===== config.mk =====
export PLATFORM = ihp-sg13g2
export DESIGN_NAME = dm_arbiter
export DESIGN_NICKNAME = d
export VERILOG_FILES = /design/src/rtl/dm_arb_pkg.sv /design/src/rtl/dm_arb_starve_cnt.sv /design/src/rtl/dm_arbiter.sv
export SDC_FILE = /design/constraint.sdc
export NUM_CORES = 1
export LEC_CHECK = 0
export BUFFER_PORTS_ARGS = -buffer_cell sg13g2_buf_2
export CORE_ASPECT_RATIO = 1.25
export CORE_MARGIN = 24
export CORE_UTILIZATION = 28
export DETAILED_ROUTE_END_ITERATION = 10
export PLACE_DENSITY = 0.8
export SETUP_SLACK_MARGIN = 0.15
export SLEW_MARGIN = 20
export SYNTH_ARGS = -nofsm -noshare
export SYNTH_HDL_FRONTEND = slang
export SYNTH_SLANG_ARGS = --single-unit

===== constraint.sdc =====
create_clock -name clk -period 1 [get_ports clk]
set_input_delay 0.2 -clock clk [delete_from_list [all_inputs] [get_ports clk]]
set_output_delay 0.2 -clock clk [all_outputs]
set_load 0.01 [all_outputs]

===== src/rtl/dm_arb_pkg.sv =====
// rtl/dm_arb_pkg.sv - shared types and constants for the data-memory arbiter
package dm_arb_pkg;

  typedef enum logic {
    PORT_CPU = 1'b0,
    PORT_DMA = 1'b1
  } port_e;

  localparam logic [31:0] BWEB_IDLE        = 32'hFFFF_FFFF;
  localparam int unsigned STARVE_LIMIT_DEF = 4;

endpackage


===== src/rtl/dm_arb_starve_cnt.sv =====
// rtl/dm_arb_starve_cnt.sv - counts consecutive cycles the DMA port waited without a grant
module dm_arb_starve_cnt
  import dm_arb_pkg::*;
#(
  parameter int unsigned LIMIT = STARVE_LIMIT_DEF
) (
  input  logic       clk,
  input  logic       rst,
  input  logic       dma_req,
  input  logic       dma_gnt,
  output logic [3:0] starve_cnt
);

  localparam logic [3:0] LIM = 4'(LIMIT);

  // Count lost DMA cycles, saturating at the limit; any grant or dropped request restarts the count
  always_ff @(posedge clk or posedge rst) begin
    if (rst) begin
      starve_cnt <= 4'd0;
    end else if (!dma_req || dma_gnt) begin
      starve_cnt <= 4'd0;
    end else if (starve_cnt != LIM) begin
      starve_cnt <= starve_cnt + 4'd1;
    end
  end

endmodule


===== src/rtl/dm_arbiter.sv =====
// rtl/dm_arbiter.sv - two-port (CPU/DMA) arbiter in front of a single-port data SRAM
module dm_arbiter
  import dm_arb_pkg::*;
#(
  parameter int unsigned STARVE_LIMIT = STARVE_LIMIT_DEF,
  parameter int unsigned CPU_PRIORITY = 1
) (
  input  logic        clk,
  input  logic        rst,
  input  logic        cpu_req,
  input  logic        cpu_we,
  input  logic [13:0] cpu_addr,
  input  logic [31:0] cpu_wdata,
  input  logic [31:0] cpu_bweb,
  input  logic        dma_req,
  input  logic        dma_we,
  input  logic [13:0] dma_addr,
  input  logic [31:0] dma_wdata,
  input  logic [31:0] dma_bweb,
  output logic        cpu_gnt,
  output logic        dma_gnt,
  output logic        cpu_stall,
  output logic        cpu_rvalid,
  output logic        dma_rvalid,
  output logic [31:0] cpu_rdata,
  output logic [31:0] dma_rdata,
  output logic        DM_WEB,
  output logic [31:0] DM_BWEB,
  output logic [13:0] DM_A,
  output logic [31:0] DM_IN,
  input  logic [31:0] DM_OUT
);

  localparam logic [3:0] LIM = 4'(STARVE_LIMIT);

  logic [3:0] starve_cnt;
  port_e      last_gnt;
  port_e      rd_owner;
  logic       rd_pend;
  logic       dma_wins;

  dm_arb_starve_cnt #(
    .LIMIT(STARVE_LIMIT)
  ) u_starve (
    .clk       (clk),
    .rst       (rst),
    .dma_req   (dma_req),
    .dma_gnt   (dma_gnt),
    .starve_cnt(starve_cnt)
  );

  // Decide who takes a conflict: starvation override in priority mode, alternation in round-robin mode
  always_comb begin
    dma_wins = 1'b0;
    if (CPU_PRIORITY != 0) begin
      dma_wins = (starve_cnt == LIM);
    end else begin
      dma_wins = (last_gnt == PORT_CPU);
    end
  end

  // Grants are combinational so a lone requester is served in the cycle it asks
  assign cpu_gnt   = ~rst & cpu_req & ~(dma_req & dma_wins);
  assign dma_gnt   = ~rst & dma_req & ~(cpu_req & ~dma_wins);
  assign cpu_stall = cpu_req & ~cpu_gnt;

  // Steer the granted port's fields onto the SRAM; idle values otherwise
  always_comb begin
    DM_WEB  = 1'b1;
    DM_BWEB = BWEB_IDLE;
    DM_A    = 14'd0;
    DM_IN   = 32'd0;
    if (cpu_gnt) begin
      DM_WEB  = ~cpu_we;
      DM_BWEB = cpu_we ? cpu_bweb : BWEB_IDLE;
      DM_A    = cpu_addr;
      DM_IN   = cpu_wdata;
    end else if (dma_gnt) begin
      DM_WEB  = ~dma_we;
      DM_BWEB = dma_we ? dma_bweb : BWEB_IDLE;
      DM_A    = dma_addr;
      DM_IN   = dma_wdata;
    end
  end

  // Remember the most recent winner for round-robin; DMA after reset so the CPU wins first
  always_ff @(posedge clk or posedge rst) begin
    if (rst) begin
      last_gnt <= PORT_DMA;
    end else if (cpu_gnt) begin
      last_gnt <= PORT_CPU;
    end else if (dma_gnt) begin
      last_gnt <= PORT_DMA;
    end
  end

  // Capture the owner of a granted read so next cycle's SRAM data goes only to that port
  always_ff @(posedge clk or posedge rst) begin
    if (rst) begin
      rd_pend  <= 1'b0;
      rd_owner <= PORT_CPU;
    end else begin
      rd_pend  <= (cpu_gnt & ~cpu_we) | (dma_gnt & ~dma_we);
      rd_owner <= dma_gnt ? PORT_DMA : PORT_CPU;
    end
  end

  assign cpu_rvalid = rd_pend & (rd_owner == PORT_CPU);
  assign dma_rvalid = rd_pend & (rd_owner == PORT_DMA);
  assign cpu_rdata  = cpu_rvalid ? DM_OUT : 32'd0;
  assign dma_rdata  = dma_rvalid ? DM_OUT : 32'd0;

endmodule


==> results of run 1 <==
-- state kept, by name, indices dropped and copies added (netlist names) --
name / cells
u_starve.starve_cnt: 4
rd_owner: 1
rd_pend: 1
-- metrics by stage --
stage	TNS [ns]	utilization (%)	cell area, µm²
6_report	-31.68	71.3	7610
5_1_grt	-42.50	71.3	7610
4_1_cts	-30.60	69.4	7410
3_5_place_dp	-14.58	62.0	6610
3_3_place_gp	-11.25	61.9	6600
2_1_floorplan	-2.04	-	3250
-- cell usage after synthesis, drive strengths merged --
library cell  instances
nand3                 1
a21o                  1
and2                 68
nor2                  5
nand2                47
inv                 113
a22oi                32
nor2b                 2
a21oi                 3
xor2                  1
nand3b                1
o21ai                48
buf                  25
nor3                  2
dfrbpq                6
nand2b                3
xnor2                 1
-- per-layer routing --
metal   vias up  track usage (%)  wire [µm]
Metal1     1874                -          -
Metal2     1690             28.0      10300
Metal3      194             20.5      11200
Metal4        2            0.265       1190
Metal5        -                0          3
-- layout make-up --
cell class / count / area share, %
clock buffer: 4 / 0.668
timing repair buffer: 421 / 61.3
sequential: 6 / 3.91
multi-input combinational: 215 / 26.0
inverter: 113 / 8.16
-- layout by cell type (no fill, tap or decap) --
cell type / n
buf_2: 351
inv_1: 112
and2_1: 66
o21ai_1: 48
nand2_1: 47
a22oi_1: 32
buf_8: 32
buf_1: 24
buf_16: 11
buf_4: 7
dfrbpq_1: 4
nor2_2: 3
nor2_1: 2
and2_2: 2
a21oi_2: 2
nand2b_1: 2
dfrbpq_2: 2
nand3_1: 1
xor2_1: 1
nor3_2: 1
a21o_1: 1
nand3b_1: 1
a21oi_1: 1
nor2b_2: 1
nor2b_1: 1
nand2b_2: 1
inv_4: 1
nor3_1: 1
xnor2_1: 1
-- how the worst min path moves through the flow --
stage / startpoint / end / slack (ns) / cells after the start
after detailed placement: u_starve.starve_cnt[0] / u_starve.starve_cnt[0] / 0.38 / 2
after CTS: cpu_we / rd_pend / 0.24 / 3
after floorplan: u_starve.starve_cnt[0] / u_starve.starve_cnt[0] / 0.27 / 1
final: cpu_we / rd_pend / 0.24 / 3
after global routing: cpu_we / rd_pend / 0.24 / 3
after global placement: u_starve.starve_cnt[0] / u_starve.starve_cnt[0] / 0.37 / 2
-- critical path, cell delays in order (launching register included) --
cell	delay [ns]
dfrbpq_2	0.19
nor3_2	0.13
a21oi_2	0.09
nand2b_2	0.13
buf_8	0.10
buf_8	0.08
buf_16	0.07
o21ai_1	0.11
buf_2	0.11
-- repair_timing --
item                                    in CTS  in global routing
endpoints found under the setup margin     150                150
setup buffers                               17                  4
hold buffers                                 0                  0
pin swaps                                   64                  9
resized for setup                           64                 20
-- cells by family after synthesis --
kind of cell,Yosys count,share of synthesized area (%)
buffers and inverters,138,27.6
and+or+nand+nor,129,35.1
AOI/OAI and AO/OA,84,26.9
DFF,6,9.47
xor gates and xnor gates,2,0.935
-- power groups by stage --
stage	Combinational, mW	Clock (mW)	Sequential [mW]
2_1_floorplan	0.300	0	0.346
6_report	0.986	0.182	0.343
3_3_place_gp	0.802	0	0.344
3_5_place_dp	0.825	0	0.345
5_1_grt	1.06	0.199	0.343
4_1_cts	0.942	0.187	0.342
==> impl_results.md, run 1 <==
- Gate power share: between 60% and 70%
- Top post-synthesis cells by area: and2_1 (20%), inv_1 (20%), o21ai_1 (14%)
- Clock share of power: approximately 12%
- Number of clock sinks: 6
- Die area: 23600 µm²
- Chip width: roughly 140 µm
- Sw Pwr: a little under 500 µW
- Worst vdd ir: 3.57 mV
- Worst slack, placed: -0.349 ns
- Layout cell share with drive strength beyond 1: ~55%
- Clock Skew: 0.00199 ns
- Required time worst endpoint: about 0.8 ns
- Clk buf depth: 2
- Core area: approximately 11000 µm²
- Crit share post-route: 138%
- Fin. max-slew vios: 0
- Multi-input logic area: ~2000 µm²
- Final setup viols: around 140
- Clock transition at path regs: approximately 0.03 ns
- Post-Syn Area per Cell: just under 9 µm²
- Status: finished, violations left
- Overall Global Routing Usage: between 10% and 20%
- Placed cells: 734
- Initial DRC Count: 312
- Root Driver: buf_4
- CTS tree: done
- Crit path to: DM_IN[29]
- N_diodes: 0
- Pwr Total: between 1.5 and 2 mW
- Final Worst Setup Slack: -0.381 ns
- Reg2Reg Setup Slack: -0.05 ns
- Hold WS: between 0.2 and 0.25 ns
- WS Path Type: register to output port
- Die height: around 170 µm
- Placer Congestion: 0.652
- Pwr/cell area: 199 nW/µm²
- CTS buffer count: 3
- Area leader, netlist: and2_1
- Grt ovf: 0
- Vias per cell: ~5
- Critical path data arrival time: about 1.2 ns
- Crit path max fanout: 8
- Reg2Reg Launch Point: u_starve.starve_cnt[3]
- Failing checks: setup timing
- Largest net degree at the start of global routing: 9
- Flops & latches, synth: 6
- Vias in the first global route: between 3000 and 4000
- Number of H-tree levels: 1
- Via count: 3760
- Fin. Hold Viols: 0
- Cell Count, Final, Fillers Out: approximately 760
- Netlist cell types: 23
- R2r worst-path depth: 8
- Max_cap viols: 0
- Ys Warns: 1
- TritonRoute pass-1 iters: 5
- Number of port buffers: 341
- First-pass GRT wire length: between 30000 and 40000 µm
- # fillers: approximately 530
- Register area share after synthesis: under 10%
- Detailed Place HPWL: between 15000 and 20000 µm
- Reg power frac: between 20% and 30%
- Synth top area share: 19.9%
- FMAX: a little over 700 MHz
- Hold Path Class: input port to register
- # rows: 30
- Drt wl/cell: 29.8 µm
- CP Capture Type: output port
- Antenna violations before repair: 0
- Taps Inserted: 0
- I/O pin cnt: around 340
- Worst-skew pair later-pin latency: ~0.16 ns
- Tmin final: approximately 1.4 ns
- Synth Cell Area: 3100 µm²
- R2r endpoint: rd_pend
- Starting Density: between 20% and 30%
- CP startpoint kind: register
- Switching share of total power: between 30% and 40%
- Syn Inst Count: roughly 360
- Power Internal: 1.02 mW
- Register area: between 200 and 300 µm²
- Antenna-violating nets left: 0
- Nets: around 950
- Max-fanout violation count: 0
- Actual slew at the worst max-slew pin: between 0.2 and 0.25 ns
- RSZ-0062 raised after global routing: true
- Leak pwr: between 200 and 300 nW
- Residual DRC count: 0
- Routed WL: 22600 µm
- Worst slew margin: 90.7%
- Syn Nets: 553
- Worst setup startpoint: u_starve.starve_cnt[3]
- Synth-to-Final Area Change: 145%
Note: power is estimated with default switching activity, not from simulation.
==> inputs of run 2 (changes only) <==
--- a/config.mk
+++ b/config.mk
@@ -10,7 +10,7 @@
 export CORE_MARGIN = 24
 export CORE_UTILIZATION = 28
 export DETAILED_ROUTE_END_ITERATION = 10
-export PLACE_DENSITY = 0.8
+export PLACE_DENSITY = 0.81
 export SETUP_SLACK_MARGIN = 0.15
 export SLEW_MARGIN = 20
 export SYNTH_ARGS = -nofsm -noshare
==> run 2 against run 1 <==
Against the previous run: the run still ends with setup timing unresolved; sequential cell count unchanged; clock skew rose by 0.0029 ns; sequential power is essentially flat; clock-buffer cell count stayed put; setup slack better by 0.0075 ns; clock power grew 3%; core utilization up 1.7 points; critical path type unchanged.
==> impl_results.md, run 2 (synthesis gave the netlist of run 1 again) <==
- CP startpoint kind: register
- Drt wl/cell: 30.1 µm (+1.0%)
- Fin. Hold Viols: 0 (unchanged)
- Die height: 166 µm (unchanged)
- CTS tree: done
- Top reg by flops: u_starve.starve_cnt
- Most frequent CP cell: buf_2
- Number of clock sinks: 6 (unchanged)
- Vias in the first global route: 3485 (-4.2%)
- Clk buf depth: 2 (unchanged)
- Flip-flop count of the largest register after layout: 4 (unchanged)
- Reg2Reg Launch Point: u_starve.starve_cnt[3]
- Max-fanout violation count: 0 (unchanged)
- Nets: 965 (+1.2%)
- Required time worst endpoint: 0.80 ns (about the same)
- Die area: 23600 µm² (unchanged)
- Crit path cell chain: nor3_2 > buf_2 > a21oi_2 > and2_2 > buf_8 > a22oi_1 > buf_2
- Largest net degree at the start of global routing: 9 (unchanged)
- Clock Skew: 0.00486 ns (+0.00287 ns)
- Chip width: 142 µm (unchanged)
- CTS buffer count: 3 (unchanged)
- Number of H-tree levels: 1 (unchanged)
- Max_cap viols: 0 (unchanged)
- Layout cell share with drive strength beyond 1: 56.0% (+1.4 points)
- Leak pwr: 279 nW (-0.55%)
- N_diodes: 0 (unchanged)
- Taps Inserted: 0 (unchanged)
- Hold Crit Start: dma_we
- Vias per cell: 4.98 (+0.56%)
- Clock transition at path regs: 0.04 ns (about the same)
- Cell Count, Final, Fillers Out: 770 (+1.4%)
- I/O pin cnt: 342 (unchanged)
- Status: finished, violations left
- # fillers: 473 (-11%)
- Slowest CP cell: dfrbpq_2
- Crit path max fanout: 8 (unchanged)
- Actual slew at the worst max-slew pin: 0.210 ns (-0.0242 ns)
- WS Path Type: register to output port
- Routed WL: 23200 µm (+2.5%)
- CP Capture Type: output port
- Hold Path Cell Cnt: 2 (-1)
- Root Driver: buf_4
- Metal3 wire len: 11400 µm (+2.1%)
- First-pass GRT wire length: 29100 µm (-4.4%)
- Failing checks: setup timing
- WL Metal2: 10700 µm (+4.3%)
- Worst slew margin: 91.6% (+0.97 points)
- R2r worst-path depth: 7 (-1)
- Synth-to-Final Area Change: 151%
- Hold Path Class: input port to register
- RSZ-0062 raised after global routing: true
- Placer Congestion: 0.663 (+1.6%)
- Antenna violations before repair: 0 (unchanged)
- CP peak stage delay: 0.19 ns (about the same)
- Pwr/cell area: 200 nW/µm² (+0.82%)
- # rows: 30 (unchanged)
- Worst vdd ir: 2.83 mV (-21%)
- Crit share post-route: 137% (-0.75 points)
- Initial DRC Count: 328 (+5.1%)
- Fin. max-slew vios: 0 (unchanged)
- Commonest cells after routing, fill and taps aside: buf_2 (361), inv_1 (113), and2_1 (66), o21ai_1 (48), nand2_1 (42)
- Antenna-violating nets left: 0 (unchanged)
- Via count: 3836 (+2.0%)
- Final Worst Setup Slack: -0.373 ns (+0.00748 ns)
- Hold WS: 0.187 ns (-0.0482 ns)
- Detailed Place HPWL: 18900 µm (-0.72%)
- Final setup viols: 147 (+3.5%)
- Number of port buffers: 341 (unchanged)
- Commonest non-fill, non-tap cell in the layout: buf_2
- TritonRoute pass-1 iters: 4 (-1)
- Starting Density: 29.1% (unchanged)
- Reg2Reg Setup Slack: 0 ns (+0.05 ns)
- Top flop regs: u_starve.starve_cnt x4, rd_owner x1, rd_pend x1
- Tmin final: 1.37 ns (-0.00748 ns)
- Residual DRC count: 0 (unchanged)
- Routed wl Metal4: 1070 µm (-9.8%)
- R2r endpoint: rd_pend
- Worst hold path endpoint: rd_pend
- Overall Global Routing Usage: 11.5% (-0.49 points)
- FMAX: 728 MHz (+0.54%)
- Worst-skew pair later-pin latency: 0.16 ns (about the same)
- Placed cells: 737 (+0.41%)
- Critical path data arrival time: 1.17 ns (about the same)
- Grt ovf: 0 (unchanged)
- Core area: 10700 µm² (unchanged)
run 2: per-stage QoR:
| stage | area [µm²] | setup slack (ns) | power (mW) | setup TNS [ns] | utilization [%] |
|---|---|---|---|---|---|
| detailed placement | 6580 | -0.354 | 1.16 | -15.44 | 61.7 |
| global placement | 6580 | -0.179 | 1.14 | -11.70 | 61.6 |
| floorplan | 3250 | -0.0724 | 0.647 | -2.04 | - |
| CTS | 7390 | -0.405 | 1.48 | -31.64 | 69.3 |
| finish | 7790 | -0.373 | 1.56 | -32.19 | 73.0 |
| global route | 7790 | -0.454 | 1.64 | -40.91 | 73.0 |
run 2: what timing repair did:
item	4_1_cts	5_1_grt
hold buffers	0	0
endpoints found under the setup margin	150	151
resized for setup	74	32
pin swaps	74	13
setup buffers	16	13
run 2: power by group:
group / switching (mW) / internal [mW]
logic: 0.438 / 0.591
clock network: 0.0671 / 0.121
registers: 0.00412 / 0.338
run 2: how the worst max path moves through the flow:
stage,slack [ns],endpoint,cells after the start,startpoint
after floorplan,-0.07,DM_A[0],6,u_starve.starve_cnt[0]
after global placement,-0.18,DM_IN[19],9,rst
after detailed placement,-0.35,DM_A[4],8,u_starve.starve_cnt[3]
after CTS,-0.40,DM_IN[13],8,u_starve.starve_cnt[3]
after global routing,-0.45,DM_IN[14],8,u_starve.starve_cnt[3]
final,-0.37,DM_BWEB[22],7,u_starve.starve_cnt[3]
run 2: layer usage:
layer | up-vias | share of wire, % | GRT usage (%)
Metal3 | 208 | 49 | 19.8
Metal1 | 1893 | - | -
Metal2 | 1735 | 46 | 26.6
Metal4 | 0 | 4.6 | 0.227
Metal5 | - | 0 | 0
run 2: layout make-up:
cell class	count	area, µm²	area share, %
inverters	113	615	7.90
clock buffers	4	50.8	0.652
multi-input cells	215	1990	25.6
repair buffers	432	4830	62.0
flip-flops and latches	6	298	3.82
run 2: critical path: cells and delay by family, from the launching register on:
family | cells | cell delay, ns
buffers and inverters | 3 | 0.33
AND/OR/NAND/NOR | 2 | 0.29
flip-flops | 1 | 0.19
AO/OA/AOI/OAI | 2 | 0.19
==> inputs of run 3 (changes only) <==
==> constraint.sdc (replaced) <==
create_clock -name clk -period 1 [get_ports clk]
set_input_delay 0.05 -clock clk [delete_from_list [all_inputs] [get_ports clk]]
set_output_delay 0.05 -clock clk [all_outputs]
set_load 0.01 [all_outputs]
==> run 3 against run 2 <==
Against the previous run: maximum frequency up 14%; hold slack worse by 0.15 ns; design area down 2.7%; the flow still finishes with violations (setup timing); via count down 4.2%; total power down 3.0%; register-to-register slack worse by 0.04 ns.
==> impl_results.md, run 3 (synthesis gave the netlist of run 1 again) <==
- Status: finished, violations left
- Failing checks: setup timing
- CP startpoint kind: register
- Worst setup startpoint: u_starve.starve_cnt[0]
- Gate power share: 65.1% (-0.9 points)
- Crit path cell chain: nor3_2 > buf_2 > a21oi_2 > and2_2 > buf_4 > buf_8 > a22oi_1 > buf_2
- Final setup viols: 83 (-44%)
- WL Metal2: 9710 µm (-9.6%)
- # rows: 30 (unchanged)
- Vias per cell: 4.91 (-1.5%)
- Max-fanout violation count: 0 (unchanged)
- Hold Path Cell Cnt: 2 (unchanged)
- Metal3 wire len: 11200 µm (-1.4%)
- Leak pwr: 282 nW (+0.90%)
- Worst Path Buf+Inv: 4 (+1)
- CP peak stage delay: 0.19 ns (about the same)
- Commonest cells after routing, fill and taps aside: buf_2 (353), inv_1 (112), and2_1 (66), o21ai_1 (48), a22oi_1 (32)
- R2r endpoint: rd_owner
- WS Path Type: register to output port
- Vias in the first global route: 3306 (-5.1%)
- Actual slew at the worst max-slew pin: 0.216 ns (+0.00588 ns)
- CP Capture Type: output port
- Taps Inserted: 0 (unchanged)
- Placed cells: 723 (-1.9%)
- Synth-to-Final Area Change: 144%
- Highest metal used: Metal5
- R2r worst-path depth: 9 (+2)
- Worst slew margin: 91.4% (-0.23 points)
- Layout cell share with drive strength beyond 1: 57.5% (+1.6 points)
- Residual DRC count: 0 (unchanged)
- Top flop regs: u_starve.starve_cnt x4, rd_owner x1, rd_pend x1
- # fillers: 513 (+8.5%)
- Flip-flop count of the largest register after layout: 4 (unchanged)
- Clk buf depth: 2 (unchanged)
- Multi-input logic area: 2060 µm² (+3.3%)
- Power Internal: 1.02 mW (-2.7%)
- CTS tree: done
- Placer Congestion: 0.653 (-1.5%)
- Nets: 944 (-2.2%)
- Switching share of total power: 32.4% (-0.24 points)
- I/O pin cnt: 342 (unchanged)
- Core area: 10700 µm² (unchanged)
- Die area: 23600 µm² (unchanged)
- N_diodes: 0 (unchanged)
- Crit share post-route: 121% (-16 points)
- Overall Global Routing Usage: 11.1% (-0.45 points)
- Sw Pwr: 490 µW (-3.7%)
- Fin. Hold Viols: 0 (unchanged)
- Initial DRC Count: 273 (-17%)
- Fin. max-slew vios: 0 (unchanged)
- Largest net degree at the start of global routing: 9 (unchanged)
- Routed wl Metal4: 1080 µm (+0.47%)
- Pwr/cell area: 200 nW/µm² (-0.34%)
- Clock share of power: 12.1% (about the same)
- Crit path to: DM_BWEB[27]
- Required time worst endpoint: 0.95 ns (+0.15 ns)
- Detailed Place HPWL: 18800 µm (-0.56%)
- Crit path max fanout: 8 (unchanged)
- Reg power frac: 22.8% (+0.8 points)
- Cell Count, Final, Fillers Out: 749 (-2.7%)
- Final Worst Setup Slack: -0.209 ns (+0.164 ns)
- Reg2Reg Setup Slack: -0.04 ns (-0.04 ns)
- Commonest non-fill, non-tap cell in the layout: buf_2
- Hold WS: 0.0357 ns (-0.152 ns)
- Final core area utilization: 71.0% (-2.0 points)
- Number of clock sinks: 6 (unchanged)
- Clock Skew: 0.00318 ns (-0.00168 ns)
- Chip width: 142 µm (unchanged)
- Drt wl/cell: 29.4 µm (-2.4%)
- Die height: 166 µm (unchanged)
- Routed WL: 22000 µm (-5.1%)
- Critical path data arrival time: 1.16 ns (about the same)
- Worst-skew pair later-pin latency: 0.16 ns (about the same)
- Number of H-tree levels: 1 (unchanged)
- Antenna violations before repair: 0 (unchanged)
- RSZ-0062 raised after global routing: true
- Worst vdd ir: 4.18 mV (+48%)
- Worst slack, placed: -0.109 ns (+0.246 ns)
- Via count: 3674 (-4.2%)
- CP top delay family: buffers and inverters
- Register area: 299 µm² (+0.61%)
- TritonRoute pass-1 iters: 5 (+1)
- Hold Path Class: input port to register
- Slowest CP cell: dfrbpq_2
- Max_cap viols: 0 (unchanged)
- Starting Density: 29.1% (unchanged)
- First-pass GRT wire length: 27900 µm (-4.2%)
- Top reg by flops: u_starve.starve_cnt
- Reg2Reg Launch Point: u_starve.starve_cnt[0]
- TNS Setup: -13.06 ns (+19.13 ns)
- FMAX: 827 MHz (+14%)
- Clock transition at path regs: 0.03 ns (about the same)
- Root Driver: buf_4
- Number of port buffers: 341 (unchanged)
- Grt ovf: 0 (unchanged)
- Antenna-violating nets left: 0 (unchanged)
- CTS buffer count: 3 (unchanged)
- Most frequent CP cell: buf_2
- Tmin final: 1.21 ns (-0.164 ns)
- Stages on worst setup path: 8 (+1)
## run 3: cell types whose count changed in the layout (fill, tap and decap cells not counted), sizes merged
cell / before / now
buf: 436 / 415
## run 3: cell type report
cell class / instances / area share [%]
Timing Repair Buffer: 411 / 59.9
Multi-Input combinational cell: 215 / 27.2
Inverter: 113 / 8.29
Sequential cell: 6 / 3.95
Clock buffer: 4 / 0.670
## run 3: worst reg2reg max path: stages (launching register included)
cell      delay, ns
dfrbpq_2       0.19
nor3_2         0.13
a21oi_2        0.09
nand2b_2       0.13
buf_1          0.09
buf_2          0.08
buf_8          0.08
inv_8          0.02
buf_1          0.06
buf_1          0.06
## run 3: worst min-delay path by stage
stage	start	to	slack (ns)
global placement	dma_we	rd_pend	0.21
global route	dma_we	rd_pend	0.04
finish	dma_we	rd_pend	0.04
floorplan	dma_we	rd_pend	0.13
detailed placement	dma_we	rd_pend	0.21
CTS	dma_we	rd_pend	0.03
## run 3: timing repair
action / in CTS / in global routing
pin swaps: 58 / 36
setup buffers: 16 / 6
gates resized for setup: 57 / 58
hold buffers: 0 / 0
gates cloned: 0 / 0
endpoints found under the setup margin: 139 / 147
## run 3: layer usage
layer / GRT usage, % / vias to the layer above
Metal1: - / 1852
Metal2: 24.4 / 1649
Metal4: 0 / 4
Metal3: 20.2 / 169
Metal5: 0 / -
## run 3: metrics by stage
stage | area [µm²] | power (mW)
2_1_floorplan | 3240 | 0.646
3_3_place_gp | 6440 | 1.12
3_5_place_dp | 6440 | 1.14
4_1_cts | 7040 | 1.40
5_1_grt | 7580 | 1.60
6_report | 7580 | 1.51
## run 3: power groups by stage
stage	clock (mW)	sequential, mW	combinational, mW
3_5_place_dp	0	0.345	0.796
6_report	0.183	0.344	0.985
3_3_place_gp	0	0.345	0.776
4_1_cts	0.190	0.343	0.871
5_1_grt	0.204	0.345	1.06
2_1_floorplan	0	0.346	0.300
